File: config.mk
export PLATFORM = asap7
export DESIGN_NAME = gray_dec
export DESIGN_NICKNAME = d
export VERILOG_FILES = /design/src/rtl/gray_pkg.sv /design/src/rtl/gray2bin.sv /design/src/rtl/gray_dec.sv
export SDC_FILE = /design/constraint.sdc
export NUM_CORES = 1
export LEC_CHECK = 0
export ABC_AREA = 1
export ABC_CLOCK_PERIOD_IN_PS = 790
export BUFFER_PORTS_ARGS = -buffer_cell BUFx2_ASAP7_75t_R
export CAP_MARGIN = 0
export CORE_ASPECT_RATIO = 1.75
export CORE_MARGIN = 1.5
export CORE_UTILIZATION = 30
export CORNER = WC
export DETAILED_ROUTE_END_ITERATION = 8
export PLACE_DENSITY = 0.47
export SYNTH_ARGS = -nofsm -noshare
export SYNTH_HDL_FRONTEND = slang
export SYNTH_SLANG_ARGS = --single-unit
File: constraint.sdc
# times in ps, capacitances in fF
create_clock -name Clk -period 790 [get_ports Clk]
set_input_delay 197.5 -clock Clk [delete_from_list [all_inputs] [get_ports Clk]]
set_output_delay 197.5 -clock Clk [all_outputs]
set_load 2 [all_outputs]
File: src/rtl/gray_pkg.sv
// Shared types and constants for the Gray-code count decoder.
package gray_pkg;

  typedef enum logic [1:0] {
    IDLE,
    TRACK,
    FAULT
  } state_t;

  localparam int unsigned DEFAULT_WIDTH = 3;
  localparam int unsigned WRAPCNT_W     = 8;

endpackage

File: src/rtl/gray2bin.sv
// Purely combinational Gray-to-binary converter, WIDTH bits wide.
module gray2bin #(
  parameter int unsigned WIDTH = 3
) (
  input  logic [WIDTH-1:0] gray,
  output logic [WIDTH-1:0] bin
);

  // Prefix XOR from the MSB downward: each binary bit folds in all higher Gray bits.
  always_comb begin
    bin = gray;
    for (int unsigned k = 1; k < WIDTH; k++) begin
      bin[WIDTH-1-k] = bin[WIDTH-k] ^ gray[WIDTH-1-k];
    end
  end

endmodule

File: src/rtl/gray_dec.sv
// Gray-code count tracker: decodes sampled Gray values, follows the count,
// flags roll-overs (Wrap/WrapCnt) and illegal steps (Err).
// Optional feature: define GRAY_DEC_STICKY_ERR_EN to make Err sticky until Reset.
module gray_dec
  import gray_pkg::*;
#(
  parameter int unsigned WIDTH = DEFAULT_WIDTH
) (
  input  logic                 Clk,
  input  logic                 Reset,
  input  logic                 Valid,
  input  logic [WIDTH-1:0]     Gray,
  output logic [WIDTH-1:0]     Bin,
  output logic                 Locked,
  output logic                 Wrap,
  output logic                 Err,
  output logic [WRAPCNT_W-1:0] WrapCnt
);

  state_t           state;
  logic [WIDTH-1:0] dec;
  logic [WIDTH-1:0] delta;
  logic             step_wrap;
  logic             step_bad;

  gray2bin #(.WIDTH(WIDTH)) u_gray2bin (
    .gray (Gray),
    .bin  (dec)
  );

  // Classify the incoming sample relative to the current reference while tracking.
  always_comb begin
    delta     = dec - Bin;
    step_wrap = 1'b0;
    step_bad  = 1'b0;
    if (Valid && (state == TRACK)) begin
      if (delta == WIDTH'(1)) begin
        step_wrap = (dec == '0);
      end else if (delta != '0) begin
        step_bad = 1'b1;
      end
    end
  end

  // FSM plus all registered outputs.
  always_ff @(posedge Clk or negedge Reset) begin
    if (!Reset) begin
      state   <= IDLE;
      Bin     <= '0;
      Locked  <= 1'b0;
      Wrap    <= 1'b0;
      Err     <= 1'b0;
      WrapCnt <= '0;
    end else begin
      Wrap <= step_wrap;
`ifdef GRAY_DEC_STICKY_ERR_EN
      if (step_bad) begin
        Err <= 1'b1;
      end
`else
      Err <= step_bad;
`endif
      if (step_wrap && (WrapCnt != '1)) begin
        WrapCnt <= WrapCnt + 1'b1;
      end
      if (Valid) begin
        case (state)
          IDLE: begin
            Bin    <= dec;
            state  <= TRACK;
            Locked <= 1'b1;
          end
          TRACK: begin
            if (step_bad) begin
              Bin    <= dec;
              state  <= FAULT;
              Locked <= 1'b0;
            end else if (delta == WIDTH'(1)) begin
              Bin <= dec;
            end
          end
          FAULT: begin
            Bin    <= dec;
            state  <= TRACK;
            Locked <= 1'b1;
          end
          default: begin
            state  <= IDLE;
            Locked <= 1'b0;
          end
        endcase
      end
    end
  end

endmodule

==> results of run 1 <==
[flip-flops by register name, indices dropped and copies added, names as in the netlist]
name	flops
WrapCnt	8
Bin	3
Err	1
Locked	1
Wrap	1
state	1
[path summary, 6_finish.rpt]
kind,startpoint,end,slack (ps),cells after the start
max,Gray[2],WrapCnt[2],142,11
min,WrapCnt[7],WrapCnt[7],106,2
max reg2reg,Bin[0],WrapCnt[2],266,8
min reg2reg,WrapCnt[7],WrapCnt[7],106,2
max in group asynchronous,Reset,WrapCnt[6],620,1
min in group asynchronous,Reset,WrapCnt[3],137,1
[layout by cell type (no fill, tap or decap), types with 2 or more instances in the layout]
| cell type | n |
|---|---|
| BUFx2 | 24 |
| XOR2x1 | 2 |
| XOR2x2 | 10 |
| NAND3x1 | 2 |
| AND2x2 | 4 |
| AO21x1 | 3 |
| TIEHIx1 | 15 |
| NAND2x2 | 4 |
| AND3x1 | 3 |
| INVx1 | 18 |
| INVx2 | 5 |
| AOI21x1 | 5 |
| DFFASRHQNx1 | 15 |
| NAND2x1 | 18 |
| NOR2x1 | 8 |
| OAI21x1 | 13 |
[per-layer routing]
layer / part of all wire [%] / wire length [µm] / vias up
M7: 0 / 0 / -
M6: 0 / 0 / 0
M5: 3.7 / 10 / 0
M4: 4.1 / 11 / 11
M3: 58 / 156 / 31
M2: 33 / 89 / 556
M1: - / - / 409
[power by group through the flow]
stage / clock network (µW) / registers, µW / logic (µW)
2_1_floorplan: 0 / 23.4 / 43.9
3_3_place_gp: 0 / 25.3 / 50.3
3_5_place_dp: 0 / 25.3 / 50.8
4_1_cts: 9.60 / 25.0 / 50.8
5_1_grt: 10.2 / 25.4 / 52.9
6_report: 9.24 / 24.9 / 49.9
[critical path, cell delays in order]
cell	delay (ps)
BUFx2	39
XOR2x2	52
XOR2x1	48
OR2x4	57
FAx1	36
XOR2x2	51
NAND2x1	24
NOR2x2	36
NAND3x2	82
NAND2x1	34
OAI21x1	18
[layout make-up]
class,instances,share of cell area (%)
tie,15,3.22
tap,70,10.0
sequential,15,27.9
inverter,23,5.29
clock buffer,4,1.43
multi-input combinational,78,45.0
timing repair buffer,20,7.15
[cell families (layout without fill, tap and decap cells)]
family / Yosys count / after routing / synth area share (%)
XOR/XNOR: 13 / 13 / 12.8
AO/OA/AOI/OAI: 21 / 21 / 14.3
AND/OR/NAND/NOR: 43 / 43 / 27.3
other: 1 / 15 / 0.265
flip-flops: 15 / 15 / 34.5
adder cells (fa/ha/maj): 1 / 1 / 1.24
buffers and inverters: 26 / 47 / 9.47
[metrics by stage]
step,hold WS [ps],cells
6_report,106,225
5_1_grt,115,225
4_1_cts,108,225
3_5_place_dp,109,221
3_3_place_gp,109,221
2_1_floorplan,110,134
==> metrics.cfg, run 1 <==
[setup_path]
end_kind=register
crit_type=in2reg
arrival_ps=676
crit_fanout=13
crit_required_ps=818
start_kind=input port

[synth]
yosysTopAreaCell=DFFASRHQNx1
yosys-top-cells-count=INVx1 (18), NAND2x1 (18), DFFASRHQNx1 (15)
synth_flop_cell=DFFASRHQNx1
synth_area_leaders=DFFASRHQNx1 (35%), XOR2x2 (9.7%), NAND2x1 (9.6%)
ys_seq_elements=15
synthArstFlopShare_pct=100
syn_area_per_cell_um2=0.137
synth_top_cell_area_share_pct=34.5
ys.warnings.count=1
netlist_instances=120
netlist_area_um2=16.5
ys_seq_area_share_pct=34.5
synth.distinct_cells=24

[floorplan]
die_w_um=8.60
die_area_um2=110
rows=35
core_area_um2=52.6
die_y_um=12.8
initial_core_util_pct=31.3
ios=20

[layout]
final_nets=163
num_antenna_cells=0
postLayoutCellArea_um2=20.4
fillCellCount=304
areaGrowthSynthToFinish_pct=23.8
seqCellArea_um2=5.69
multi_input_area_um2=9.19
drive_gt1_share_pct=32.9
final_util_pct=38.8

[sta]
setup_viol=0
max_freq_mhz=1540
hold_viol_final=0
period_needed_ps=648
period_share_pct=82.0
rsz0062_at_grt=no
tightest_slew_ps=149
drv_slew=0
setup_tns_ps=0
slew_headroom_pct=53.5
finalClockSkew_ps=4.67
fin_ws_ps=142

[clock_tree]
numCtsBuffers=3
insertion_delay_ps=62
hold_buffers=0
cts_setup_buffers=0
path_clk_slew_ps=39
clockRootBuffer=BUFx2
cts_resized=0
clock-sinks=15
cts_tree=done
h-tree-depth=1
cts.path.max_buffers=2

[pwr]
power.internal_uw=44.6
power_density_nw_per_um2=4120
p_leak_uw=0.191
pwr-share-comb_pct=59.4
seqPwrFrac_pct=29.6
power_uw=84.0
switching_power_uw=39.2
swShare_pct=46.7
pwr-share-clk_pct=11.0
max-vdd-ir-drop_v=0.00102

[route]
wl_per_cell_um=1.19
drt-total-wl_um=267
ant_nets=0
vias=1007
first_pass_iters=2
vias_per_cell=4.48
drc=0
drt_iter0_drc=20

[placement]
dp_slack_ps=69.6
gp_congestion=0.500
portBuffers=19
post-dp-hpwl_um=236
post_dp_cell_area_um2=20.1

[grt]
grt_pass1_vias=1042
grtUsagem4_pct=0.651
grt_first_pass_wirelength_um=456
busiest_layer=M3
grt_usage_pct=3.20
use_m2_pct=5.58
grt_max_degree=16
overflow=0
globalRoutem3Util_pct=7.42

[flow_run]
drv_cap=0

[min_path]
holdCritPathClass=reg2reg

[status]
status=finished clean

Note: power is estimated with default switching activity, not from simulation.
==> run 2: changes to the inputs <==
--- a/config.mk
+++ b/config.mk
@@ -6,7 +6,7 @@
 export NUM_CORES = 1
 export LEC_CHECK = 0
 export ABC_AREA = 1
-export ABC_CLOCK_PERIOD_IN_PS = 790
+export ABC_CLOCK_PERIOD_IN_PS = 610
 export BUFFER_PORTS_ARGS = -buffer_cell BUFx2_ASAP7_75t_R
 export CAP_MARGIN = 0
 export CORE_ASPECT_RATIO = 1.75
==> constraint.sdc (replaced) <==
# times in ps, capacitances in fF
create_clock -name Clk -period 610 [get_ports Clk]
set_input_delay 152.5 -clock Clk [delete_from_list [all_inputs] [get_ports Clk]]
set_output_delay 152.5 -clock Clk [all_outputs]
set_load 2 [all_outputs]
==> run 2 against run 1 <==
Sequential power rose by 30%. Critical path type unchanged. Wire length rose by 4.5%. First-iteration DRC count rose by 65%. Worst setup slack got worse by 62 ps. Die area did not move. Clock power rose by 80%. Non-clock buffer count rose by 7. Worst hold slack got worse by 18 ps. Critical path depth rose by 2.
==> metrics.cfg, run 2 (synthesized netlist as in run 1, its figures left out) <==
[clock_tree]
h-tree-depth=1
cts_tree=done
clock-sinks=15
cts_resized=0
insertion_delay_ps=65
clockRootBuffer=BUFx2
cts.path.max_buffers=2
hold_buffers=0
cts_setup_buffers=0
numCtsBuffers=3
path_clk_slew_ps=45

[placement]
post-place-cells=228
post_dp_cell_area_um2=20.8
dp_slack_ps=5.55
portBuffers=19
post-dp-hpwl_um=251
gp_congestion=0.518

[layout]
areaGrowthSynthToFinish_pct=28.7
final_nets=170
seqCellArea_um2=5.69
final_common_cell=BUFx2
largest_reg_flops=8
postLayoutCellArea_um2=21.2
multi_input_area_um2=9.24
num_antenna_cells=0
drive_gt1_share_pct=35.8
fillCellCount=303
regMostFlops=WrapCnt
final_cell_mix=BUFx2 (27), INVx1 (18), NAND2x1 (18), DFFASRHQNx1 (15), TIEHIx1 (15)
reg_top3=WrapCnt: 8 flops, Bin: 3 flops
fin_cells=232

[pwr]
seqPwrFrac_pct=28.0
max-vdd-ir-drop_v=0.00154
power_density_nw_per_um2=5450
swShare_pct=44.8
p_leak_uw=0.210
pwr-share-clk_pct=14.3
pwr-share-comb_pct=57.6
power.internal_uw=63.6
power_uw=116
switching_power_uw=51.7

[setup_path]
crit_required_ps=643
crit_fanout=3
end_kind=register
start_kind=input port
crit_type=in2reg
arrival_ps=563

[floorplan]
core_area_um2=52.6
rows=35
die_y_um=12.8
ios=20
initial_core_util_pct=31.3
die_area_um2=110
die_w_um=8.60

[route]
vias_per_cell=4.41
drt_iter0_drc=33
wirelength_m2_um=91
vias=1022
drt-total-wl_um=279
ant_nets=0
first_pass_iters=3
wl_m4_um=10
wl_per_cell_um=1.20
m3_length_um=168
drc=0

[sta]
period_share_pct=86.9
hold_viol_final=0
setup_tns_ps=0
setup_viol=0
drv_slew=0
max_freq_mhz=1890
slew_headroom_pct=62.2
tightest_slew_ps=121
fin_ws_ps=80.2
rsz0062_at_grt=no
finalClockSkew_ps=7.87
period_needed_ps=530

[grt]
grt_first_pass_wirelength_um=478
grt_pass1_vias=1076
grt_max_degree=16
grt_usage_pct=3.36
overflow=0

[min_path]
holdCritPathClass=in2async

[status]
status=finished clean

[flow_run]
drv_cap=0

[run 2: per-layer routing]
metal | global-route usage, % | up-vias | part of all wire (%)
M1 | - | 425 | -
M2 | 5.83 | 561 | 33
M3 | 8.02 | 28 | 60
M4 | 0.579 | 8 | 3.6
M5 | 1.65 | 0 | 3.2
M6 | 0 | 0 | 0
M7 | 0 | - | 0
[run 2: power groups by stage]
stage          combinational, µW  clock [µW]  sequential, µW
5_1_grt                     71.0        17.7            33.0
6_report                    66.6        16.6            32.4
2_1_floorplan               57.2           0            30.3
3_3_place_gp                67.1           0            33.0
4_1_cts                     67.9        17.0            32.5
3_5_place_dp                67.9           0            32.9
[run 2: area by class of cell]
type,instances,share of cell area [%]
multi-input cells,78,43.6
flip-flops and latches,15,26.8
repair buffers,27,9.77
well taps,70,9.63
inverters,23,5.09
tie cells,15,3.09
clock buffers,4,1.99
[run 2: final timing paths]
check	cells after the start	slack, ps	startpoint	endpoint
setup / recovery	13	80	Gray[2]	Bin[2]
hold / removal	1	88	Reset	WrapCnt[1]
setup reg to reg	10	122	Bin[0]	Bin[2]
hold reg to reg	2	106	WrapCnt[7]	WrapCnt[7]
max in group asynchronous	1	485	Reset	Bin[2]
min in group Clk	2	106	WrapCnt[7]	WrapCnt[7]
[run 2: worst max-delay path: stages]
cell     delay, ps
BUFx2           26
XOR2x2          54
XOR2x1          38
OR2x6           36
FAx1            25
XOR2x2          58
NAND2x1         20
NOR2x2          27
BUFx3           35
INVx1           15
AOI21x1         32
NAND2x1         22
NAND2x1         21
[run 2: per-stage QoR]
stage	hold slack [ps]	util (%)
global placement	108	39.5
floorplan	110	-
global route	88.3	40.3
CTS	89.4	40.3
detailed placement	108	39.5
finish	88.4	40.3
==> run 3: changes to the inputs <==
--- a/config.mk
+++ b/config.mk
@@ -11,10 +11,12 @@
 export CAP_MARGIN = 0
 export CORE_ASPECT_RATIO = 1.75
 export CORE_MARGIN = 1.5
-export CORE_UTILIZATION = 30
+export CORE_UTILIZATION = 40
 export CORNER = WC
 export DETAILED_ROUTE_END_ITERATION = 8
-export PLACE_DENSITY = 0.47
+export PLACE_DENSITY = 0.6
 export SYNTH_ARGS = -nofsm -noshare
 export SYNTH_HDL_FRONTEND = slang
+export SYNTH_HIERARCHICAL = 1
+export SYNTH_MINIMUM_KEEP_SIZE = 0
 export SYNTH_SLANG_ARGS = --single-unit
==> run 3 against run 2 <==
Maximum frequency fell by 3.5%. Synthesized cell count fell by 9.2%. Power fell by 0.98%. Worst setup slack got worse by 19 ps. Sequential power rose by 3%. Non-clock buffer count rose by 3. Critical endpoint unchanged. Critical path depth fell by 1. Worst hold slack improved by 1.7 ps. Largest cell class unchanged.
==> metrics.cfg, run 3 <==
[pwr]
power_uw=114
power_density_nw_per_um2=5770
p_leak_uw=0.203
max-vdd-ir-drop_v=0.00204

[layout]
fin_cells=212
final_cell_mix=BUFx2 (30), INVx1 (19), DFFASRHQNx1 (15), TIEHIx1 (15), OAI21x1 (13)
drive_gt1_share_pct=37.0
largest_reg_flops=8
reg_top3=WrapCnt: 8 flops, Bin: 3 flops
areaGrowthSynthToFinish_pct=31.3
final_common_cell=BUFx2
num_antenna_cells=0
regMostFlops=WrapCnt
final_util_pct=55.2
fillCellCount=213
final_nets=162

[sta]
max_freq_mhz=1820
period_share_pct=90.0
slew_headroom_pct=68.0
setup_tns_ps=0
period_needed_ps=549
fin_ws_ps=60.9
drv_slew=0
hold_viol_final=0
rsz0062_at_grt=no
setup_viol=0
tightest_slew_ps=102
finalClockSkew_ps=4.82

[flow_run]
drv_cap=0

[grt]
grt_pass1_vias=1034
grt_first_pass_wirelength_um=436
overflow=0
grt_max_degree=16
grt_usage_pct=3.98

[placement]
post-dp-hpwl_um=224
portBuffers=19
gp_congestion=0.518
post-place-cells=208
dp_slack_ps=-12.3

[setup_path]
arrival_ps=585
cp-endpoint=Bin[2]
start_kind=input port
rr_endpoint=Bin[2]
crit_type=in2reg
crit_required_ps=646
end_kind=register
cp-startpoint=Gray[2]
reg2reg_from=Bin[0]
r2r_cells=9
crit_fanout=3
reg2reg_slack_ps=141

[clock_tree]
h-tree-depth=1
clockRootBuffer=BUFx2
cts_tree=done
clock-sinks=15
numCtsBuffers=3
cts_resized=0
cts_setup_buffers=0
hold_buffers=0
path_clk_slew_ps=43
insertion_delay_ps=64
cts.path.max_buffers=2

[floorplan]
initial_core_util_pct=42.0
die_w_um=7.65
die_y_um=11.1
rows=29
core_area_um2=35.9
ios=20
die_area_um2=85.1

[synth]
syn_area_per_cell_um2=0.139
synthArstFlopShare_pct=100
ys.warnings.count=33
synth_flop_cell=DFFASRHQNx1
ys_seq_elements=15
yosys-top-cells-count=INVx1 (19), DFFASRHQNx1 (15), OAI21x1 (13)
netlist_instances=109
yosysTopAreaCell=DFFASRHQNx1
synthMostInstantiatedCell=INVx1
synth_area_leaders=DFFASRHQNx1 (38%), OAI21x1 (10%), NAND2x1 (6.9%)
netlist_area_um2=15.1
ys_seq_area_share_pct=37.6
synth.distinct_cells=25
synth_top_cell_area_share_pct=37.6

[route]
wl_m4_um=18
ant_nets=0
wl_per_cell_um=1.18
vias=982
wirelength_m2_um=76
m3_length_um=144
drt-total-wl_um=251
vias_per_cell=4.63
drc=0
first_pass_iters=2
drt_iter0_drc=2

[status]
status=finished clean

[min_path]
holdCritPathClass=in2async

==> run 3: cell types whose count changed in the layout (fill, tap and decap cells not counted), moves of 2 or more <==
cell     before  now
NAND2x1      18   12
BUFx2        27   30
AOI21x1       5    7
AND3x1        3    1
NAND3x1       2    0
XOR2x1        2    4
NAND2x2       4    2
XOR2x2       10    6
NOR2x1        8    3
==> run 3: final cells by class <==
type / count / area, µm² / share of cell area, %
Timing Repair Buffer: 30 / 2.29 / 11.5
Inverter: 24 / 1.12 / 5.66
Clock buffer: 4 / 0.423 / 2.13
Multi-Input combinational cell: 66 / 7.96 / 40.1
Sequential cell: 15 / 5.69 / 28.7
Tap cell: 58 / 1.69 / 8.53
Tie cell: 15 / 0.656 / 3.31
==> run 3: where the power goes <==
part	leakage, µW	internal (µW)	switching [µW]
clock network	0.00707	9.30	7.47
logic	0.164	29.5	34.7
registers	0.0312	26.3	6.97
total	0.203	65.1	49.2
==> run 3: worst max-delay path, cell delays in order <==
cell	delay (ps)
BUFx2	26
XOR2x2	45
XOR2x1	40
OR2x2	41
FAx1	80
INVx1	31
AOI21x1	29
BUFx2	36
AOI21x1	19
NOR3x1	38
OAI21x1	23
NAND2x1	23
==> run 3: how the worst min path moves through the flow <==
stage                            end       start  slack [ps]  depth (start not counted)
after CTS                 WrapCnt[6]       Reset          90                          1
after detailed placement  WrapCnt[5]  WrapCnt[5]         108                          3
after floorplan           WrapCnt[0]  WrapCnt[0]         109                          1
final                     WrapCnt[5]       Reset          90                          1
after global routing      WrapCnt[6]       Reset          88                          1
after global placement    WrapCnt[5]  WrapCnt[5]         108                          3
==> run 3: routing by layer <==
layer / global-route usage, % / up-vias / share of wire, %
M1: - / 395 / -
M2: 6.33 / 542 / 30
M5: 1.78 / 0 / 4.8
M3: 9.23 / 33 / 57
M6: 0 / 0 / 0
M4: 1.85 / 12 / 7.2
M7: 0 / - / 0
==> run 3: cells by family after synthesis <==
group / count (synthesis) / share of synthesized area (%)
adder cells (fa/ha/maj): 1 / 1.35
flip-flops: 15 / 37.6
XOR/XNOR: 13 / 14.3
AND/OR/NAND/NOR: 29 / 19.9
other: 1 / 0.290
AO/OA/AOI/OAI: 23 / 17.2
buffers and inverters: 27 / 9.36
==> run 3: metrics by stage <==
step           cell area [µm²]  hold WS, ps
2_1_floorplan             15.7          109
3_3_place_gp              19.4          108
3_5_place_dp              19.4          108
5_1_grt                   19.8         88.1
6_report                  19.8         90.1
4_1_cts                   19.8         90.0
